===== src/rtl/arbiter_game_match_ctrl_pkg.sv =====
// Shared types and constants for the reaction-game match sequencer.
// State encodings, LFSR seed and the LFSR step function.
package arbiter_game_match_ctrl_pkg;

   typedef enum logic [2:0] {
      ST_IDLE      = 3'd0,
      ST_ARM       = 3'd1,
      ST_COUNTDOWN = 3'd2,
      ST_GO        = 3'd3,
      ST_ROUND_RES = 3'd4,
      ST_MATCH_END = 3'd5
   } state_t;

   localparam logic [15:0] LFSR_SEED = 16'hACE1;

   // Fibonacci form, taps 16,14,13,11 (bits 0,2,3,5 when shifting right)
   function automatic logic [15:0] lfsr_next(input logic [15:0] cur);
      return {cur[0] ^ cur[2] ^ cur[3] ^ cur[5], cur[15:1]};
   endfunction

   function automatic int max_int(input int a, input int b);
      return (a > b) ? a : b;
   endfunction

endpackage


===== src/rtl/arbiter_game_match_ctrl_game_ms_timer.sv =====
// Millisecond down-counter with a clk prescaler.
// done is high exactly load_val*TICK_DIV cycles after load (one cycle for load_val=0).
module game_ms_timer #(
   parameter int TICK_DIV = 12000,
   parameter int CNT_W    = 11
) (
   input  logic             clk,
   input  logic             rst_in,
   input  logic             load,
   input  logic [CNT_W-1:0] load_val,
   output logic             done
);

   localparam int PRE_W = $clog2(TICK_DIV + 1);

   logic [PRE_W-1:0] pre_q;
   logic [CNT_W-1:0] cnt_q;
   logic             tick;

   assign tick = (pre_q == PRE_W'(TICK_DIV - 1));

   always_ff @(posedge clk) begin
      if (rst_in) begin
         pre_q <= '0;
         cnt_q <= '0;
      end else if (load) begin
         pre_q <= '0;
         cnt_q <= load_val;
      end else if (cnt_q != '0) begin
         if (tick) begin
            pre_q <= '0;
            cnt_q <= cnt_q - CNT_W'(1);
         end else begin
            pre_q <= pre_q + PRE_W'(1);
         end
      end
   end

   // terminal count seen one cycle early so the owning state lasts N*TICK_DIV cycles
   assign done = (cnt_q == '0) || ((cnt_q == CNT_W'(1)) && tick);

endmodule


===== src/rtl/arbiter_game_match_ctrl.sv =====
// Match-level sequencer for the two-player reaction game: arms rounds, runs a random
// countdown, grants the first press after GO, scores fouls and declares the winner.
//
// state        | meaning
// -------------+-------------------------------------------------------------
// ST_IDLE      | waiting for start, nothing lit
// ST_ARM       | round armed, waiting for both buttons released
// ST_COUNTDOWN | random countdown running, any press is a foul
// ST_GO        | GO lit, first single press wins the round
// ST_ROUND_RES | round result shown for WIN_MS
// ST_MATCH_END | a player reached ROUNDS_TO_WIN, winner shown until start
module arbiter_game_match_ctrl #(
   parameter int TICK_DIV      = 12000,
   parameter int CD_MS         = 1000,
   parameter int RAND_BITS     = 10,
   parameter int WIN_MS        = 2000,
   parameter int ROUNDS_TO_WIN = 3,
   parameter int SCORE_W       = 3
) (
   input  logic               clk,
   input  logic               rst_in,
   input  logic               start,
   input  logic               req1,
   input  logic               req2,
   output logic               busy_out,
   output logic               go_led_out,
   output logic               gnt1_out,
   output logic               gnt2_out,
   output logic               foul1_out,
   output logic               foul2_out,
   output logic [SCORE_W-1:0] score1_out,
   output logic [SCORE_W-1:0] score2_out,
   output logic               match_done_out,
   output logic               match_winner_out
);

   import arbiter_game_match_ctrl_pkg::*;

   localparam int TW = $clog2(max_int(CD_MS + 2**RAND_BITS, WIN_MS) + 1);

   state_t             state_q, state_d;
   logic [15:0]        lfsr_q;
   logic [SCORE_W-1:0] score1_q, score2_q;
   logic               gnt1_q, gnt2_q, foul1_q, foul2_q;
   logic               tmr_load;
   logic [TW-1:0]      tmr_val;
   logic               tmr_done;
   logic               p1_full, p2_full;

   assign p1_full = (score1_q == SCORE_W'(ROUNDS_TO_WIN));
   assign p2_full = (score2_q == SCORE_W'(ROUNDS_TO_WIN));

   game_ms_timer #(
      .TICK_DIV (TICK_DIV),
      .CNT_W    (TW)
   ) u_timer (
      .clk      (clk),
      .rst_in   (rst_in),
      .load     (tmr_load),
      .load_val (tmr_val),
      .done     (tmr_done)
   );

   always_ff @(posedge clk) begin
      if (rst_in) begin
         state_q <= ST_IDLE;
      end else begin
         state_q <= state_d;
      end
   end

   always_ff @(posedge clk) begin
      if (rst_in) begin
         lfsr_q <= LFSR_SEED;
      end else begin
         lfsr_q <= lfsr_next(lfsr_q);
      end
   end

   // timer is loaded on the same edge that enters the timed state
   always_comb begin
      state_d  = state_q;
      tmr_load = 1'b0;
      tmr_val  = '0;
      case (state_q)
         ST_IDLE: begin
            if (start) state_d = ST_ARM;
         end
         ST_ARM: begin
            if (!req1 && !req2) begin
               state_d  = ST_COUNTDOWN;
               tmr_load = 1'b1;
               tmr_val  = TW'(CD_MS) + TW'(lfsr_q[RAND_BITS-1:0]);
            end
         end
         ST_COUNTDOWN: begin
            if (req1 || req2) begin
               state_d  = ST_ROUND_RES;
               tmr_load = 1'b1;
               tmr_val  = TW'(WIN_MS);
            end else if (tmr_done) begin
               state_d = ST_GO;
            end
         end
         ST_GO: begin
            if (req1 ^ req2) begin
               state_d  = ST_ROUND_RES;
               tmr_load = 1'b1;
               tmr_val  = TW'(WIN_MS);
            end
         end
         ST_ROUND_RES: begin
            if (tmr_done) state_d = (p1_full || p2_full) ? ST_MATCH_END : ST_ARM;
         end
         ST_MATCH_END: begin
            if (start) state_d = ST_ARM;
         end
         default: state_d = ST_IDLE;
      endcase
   end

   always_ff @(posedge clk) begin
      if (rst_in) begin
         score1_q <= '0;
         score2_q <= '0;
         gnt1_q   <= 1'b0;
         gnt2_q   <= 1'b0;
         foul1_q  <= 1'b0;
         foul2_q  <= 1'b0;
      end else begin
         case (state_q)
            ST_IDLE, ST_MATCH_END: begin
               if (start) begin
                  score1_q <= '0;
                  score2_q <= '0;
               end
            end
            ST_COUNTDOWN: begin
               if (req1 && req2) begin
                  foul1_q <= 1'b1;
                  foul2_q <= 1'b1;
               end else if (req1) begin
                  foul1_q <= 1'b1;
                  if (!p2_full) score2_q <= score2_q + SCORE_W'(1);
               end else if (req2) begin
                  foul2_q <= 1'b1;
                  if (!p1_full) score1_q <= score1_q + SCORE_W'(1);
               end
            end
            ST_GO: begin
               if (req1 && !req2) begin
                  gnt1_q <= 1'b1;
                  if (!p1_full) score1_q <= score1_q + SCORE_W'(1);
               end else if (req2 && !req1) begin
                  gnt2_q <= 1'b1;
                  if (!p2_full) score2_q <= score2_q + SCORE_W'(1);
               end
            end
            ST_ROUND_RES: begin
               if (tmr_done) begin
                  gnt1_q  <= 1'b0;
                  gnt2_q  <= 1'b0;
                  foul1_q <= 1'b0;
                  foul2_q <= 1'b0;
               end
            end
            default: ;
         endcase
      end
   end

   always_comb begin
      busy_out         = (state_q != ST_IDLE) && (state_q != ST_MATCH_END);
      go_led_out       = (state_q == ST_GO);
      gnt1_out         = gnt1_q;
      gnt2_out         = gnt2_q;
      foul1_out        = foul1_q;
      foul2_out        = foul2_q;
      score1_out       = score1_q;
      score2_out       = score2_q;
      match_done_out   = (state_q == ST_MATCH_END);
      match_winner_out = (state_q == ST_MATCH_END) && p2_full;
   end

endmodule

===== config.mk =====
export PLATFORM = ihp-sg13g2
export DESIGN_NAME = arbiter_game_match_ctrl
export DESIGN_NICKNAME = d
export VERILOG_FILES = /design/src/rtl/arbiter_game_match_ctrl_pkg.sv /design/src/rtl/arbiter_game_match_ctrl_game_ms_timer.sv /design/src/rtl/arbiter_game_match_ctrl.sv
export SDC_FILE = /design/constraint.sdc
export NUM_CORES = 1
export LEC_CHECK = 0
export ABC_CLOCK_PERIOD_IN_PS = 2250
export BUFFER_PORTS_ARGS = -buffer_cell sg13g2_buf_2
export CAP_MARGIN = 20
export CORE_MARGIN = 25
export CORE_UTILIZATION = 50
export CTS_CLUSTER_SIZE = 6
export DETAILED_ROUTE_END_ITERATION = 6
export PLACE_DENSITY = 0.7
export SYNTH_ARGS = -nofsm -noshare
export SYNTH_HDL_FRONTEND = slang
export SYNTH_SLANG_ARGS = --single-unit

===== constraint.sdc =====
create_clock -name clk -period 2.25 [get_ports clk]
set_clock_uncertainty 0.1 [all_clocks]
set_input_delay 0.3375 -clock clk [delete_from_list [all_inputs] [get_ports clk]]
set_output_delay 0.3375 -clock clk [all_outputs]
set_load 0.03 [all_outputs]

==> results.md <==
- The ratio of routed vias to standard cells is ~5.7.
- Max-cap violations in this run came to 0.
- In this run the worst path has a maximum fanout of 8.
- The data arrival time of the worst path is ~1.7 ns.
- The number of antenna diodes is 0.
- The switching share of power is 0.248.
- The gate count after technology mapping is between 300 and 400.
- For this run, the total global-route usage over all layers was measured as 0.0502.
- 19 I/O pins were placed.
- The startpoint kind of the worst setup timing path is a flip-flop.
- The leading area contributor after synthesis is dfrbpq_1.
- The sum of overflow across all layers after global routing is 0.
- Measured against its own limit, the worst slew margin works out to 0.834.
- The number of placed instances with taps included is approximately 400.
- The internal portion of total power is around 1.7 mW.
- The number of I/O port buffers is 18.
- The number of remaining DRC errors is 0.
- In this run the horizontal extent of the chip is 153 um.
- After clock tree synthesis, the clock-pin slew on the worst setup and hold paths is approximately 0.050 ns.
- The path class of the tightest hold or removal check is in -> reg.
- The routability congestion estimate is ~0.51.
- The share of synthesized area in the top cell type comes to 0.499.
- The max-fanout violation count came to 0.
- The final-report max-slew violation count was 0.
- The number of different library cells used by synthesis comes to 32.
- The worst setup path category is reg -> reg.
- The iteration-0 DRC count of the detailed router is between 100 and 150.
- The synthesized netlist occupies a cell area of between 5000 and 6000 sq um.
- TritonCTS built the clock tree.
- After layout, the design draws a total of between 2 and 2.5 mW.
- The number of placement rows is 26.
- Once layout is done, the placed cells without fillers occupy just under 6000 sq um.
- The maximum vdd ir drop is 4.07 mV.
- The final routed wirelength across all metal layers is approximately 8300 um.
- By area the synthesized netlist is led by dfrbpq_1, nor2_1, a21oi_1.
- Of the synthesized area, sequential elements account for 0.499.
- The total placed instance area is slightly below 6000 sq um.
- The clock network fraction of design power is 0.150.
- In the finished design, the share of the clock period the worst path needs comes to 0.768.
- The clock network latency to the later pin of the worst-skew pair is between 0.2 and 0.25 ns.
- The setup TNS after final layout is 0 ns.
- The register bit count reported by yosys is 54.
- For the finished layout, the period the worst path requires is 1.73 ns.
- The number of resized instances in the post-cts repair step is 0.
- The post-route worst hold slack is between 0.1 and 0.15 ns.
- Entering global routing, the biggest net connects 9 pins.
- In this run the power density over the cells is approximately 400 nW/um^2.
- The via count of the first global-routing pass is about 2500.
- The buffer levels on the longest clock path is 2.
- The kind of end point of the critical path is a flip-flop.
- For this design the static power due to leakage is about 280 nW.
- In the final layout, the share of cells above drive strength 1 is 0.0795.
- For this run, the number of Yosys warnings is 1.
- The via count of the routed design is about 2400.
- The final cell count without fillers is roughly 420.
- The clock root buffer is buf_4.
- The switching power of the nets is ~0.58 mW.
- Along the worst hold path, the cell count comes to 2.
- The flow ran to the end, and the final reports show no timing, DRC or antenna violations.
- The count of antenna-violating nets left after detailed routing is 0.
- Measured in cells, the most critical reg-to-reg path has a length of 7.
- The core area is approximately 10000 sq um.
- The CTS buffer count is 9.
- The final layout contains 420 nets.
- The initial utilization of the core area, before any placement, comes to 0.527.
- The number of hold buffers added after CTS was 0.
- Setup violations remaining at the end of the flow were counted as 0.
- The iteration count of the initial detailed-routing pass is 4.
- The final count of hold timing violations is 0.
- Relative to the synthesized area, the layout overhead comes to 12.5%.
- Setup repair after global routing left no endpoint under its margin.
- The initial antenna violation count is 0.
- Of the total power, registers draw 0.627.
- The die covers between 20000 and 25000 sq um.
- The number of sinks on the clock net is 54.
- The total number of tap cells is 0.
- For the pin with the worst max-slew slack, the measured transition is 0.416 ns.
- Once the clock tree was built, the setup fixing pass inserted 0 buffers.
- The vertical die dimension is about 150 um.
- CTS built an H-tree with a depth of 3.
- The top achievable clock speed is about 580 MHz.
- The first global-routing pass estimated around 14000 um of wire.
- The required time of the critical path is approximately 2.3 ns.
- Dividing the detail-routed wire length by the instance count gives slightly above 20 um.
- Of the total power, combinational logic draws 0.222.
- The detailed placer's ending HPWL is approximately 6500 um.
- A synthesized cell averages approximately 16 sq um.
==> worst max-delay path, cell delays in order, from the launching register on <==
cell and delay [ns]:
dfrbpq_1 0.23, nor4_2 0.23, nand3_1 0.30, nand3_1 0.16, buf_1 0.20, and2_1 0.21
or3_1 0.12, a22oi_1 0.05
==> layout by cell type, fill, tap and decap left out, drive strengths merged, types with 6 or more instances in the layout <==
cell type  synthesis  layout
tiehi              1      54
o21ai             22      22
inv               14      16
or2               13      13
nand2             29      29
nand2b             9       9
nor3               9       9
a22oi              8       8
nand4              6       6
nor2              37      37
dfrbpq            54      54
nor4               7       7
a21oi             26      26
xor2              10      10
a21o               7       7
and2               6       6
nor2b             15      15
nand3             21      21
xnor2             10      10
buf               13      41
==> sequential cells by signal, summed over array words and instances, names as in the netlist <==
signal and cells:
u_timer.cnt_q 11, state_q 3, lfsr_q 16, foul1_out 1, gnt1_out 1, u_timer.pre_q 14
score2_out 3, foul2_out 1, gnt2_out 1, score1_out 3
==> per-layer routing <==
layer | up-vias | wire length, um | track usage
Metal5 | - | 0 | 0
Metal1 | 1289 | - | -
Metal4 | 0 | 160 | 0
Metal2 | 1056 | 4400 | 0.126
Metal3 | 34 | 3790 | 0.0799
==> worst paths after layout <==
| kind | start | end | slack [ns] |
|---|---|---|---|
| max reg2reg | u_timer.cnt_q[0] | u_timer.cnt_q[2] | 0.52 |
| min reg2reg | lfsr_q[10] | lfsr_q[9] | 0.16 |
| min | rst_in | u_timer.cnt_q[6] | 0.15 |
| max | u_timer.cnt_q[0] | u_timer.cnt_q[2] | 0.52 |
==> through the flow <==
stage | utilization | setup slack, ns
finish | 0.593 | 0.523
global route | 0.593 | 0.358
CTS | 0.593 | 0.527
detailed placement | 0.579 | 0.532
global placement | 0.579 | 0.587
floorplan | - | 0.893
==> synth_stat cells, drive strengths merged <==
cell	n
xnor2	10
nand2b	9
nor3	9
tiehi	1
or4	2
nor4	7
nand3	21
nand4	6
or2	13
nand3b	3
or3	3
a21oi	26
dfrbpq	54
and4	1
nor2b	15
xor2	10
a221oi	2
inv	14
a21o	7
nor2	37
o21ai	22
nand2	29
a22oi	8
and3	2
and2	6
mux2	2
buf	13
==> kinds of logic (layout without fill, tap and decap cells) <==
logic type,count (synthesis),in the layout,synth area share
xor gates and xnor gates,20,20,0.0548
and+or+nand+nor,163,163,0.278
AOI/OAI and AO/OA,65,65,0.121
DFF,54,54,0.499
muxes,2,2,0.00685
other,1,54,0.00137
buffers and inverters,27,57,0.0387
==> layout make-up <==
type	count	area, sq um
Fill cell	561	4090
Timing Repair Buffer	32	265
Multi-Input combinational cell	250	2440
Clock inverter	2	10.9
Sequential cell	54	2650
Tie cell	54	392
Clock buffer	9	131
Inverter	14	78.0
==> power by group through the flow <==
stage,clock network (mW),logic (mW),registers [mW]
after floorplan,0,0.431,1.46
after global placement,0,0.510,1.47
after detailed placement,0,0.514,1.48
after CTS,0.368,0.517,1.46
after global routing,0.404,0.578,1.46
final,0.350,0.517,1.46
Note: power is estimated with default switching activity, not from simulation.
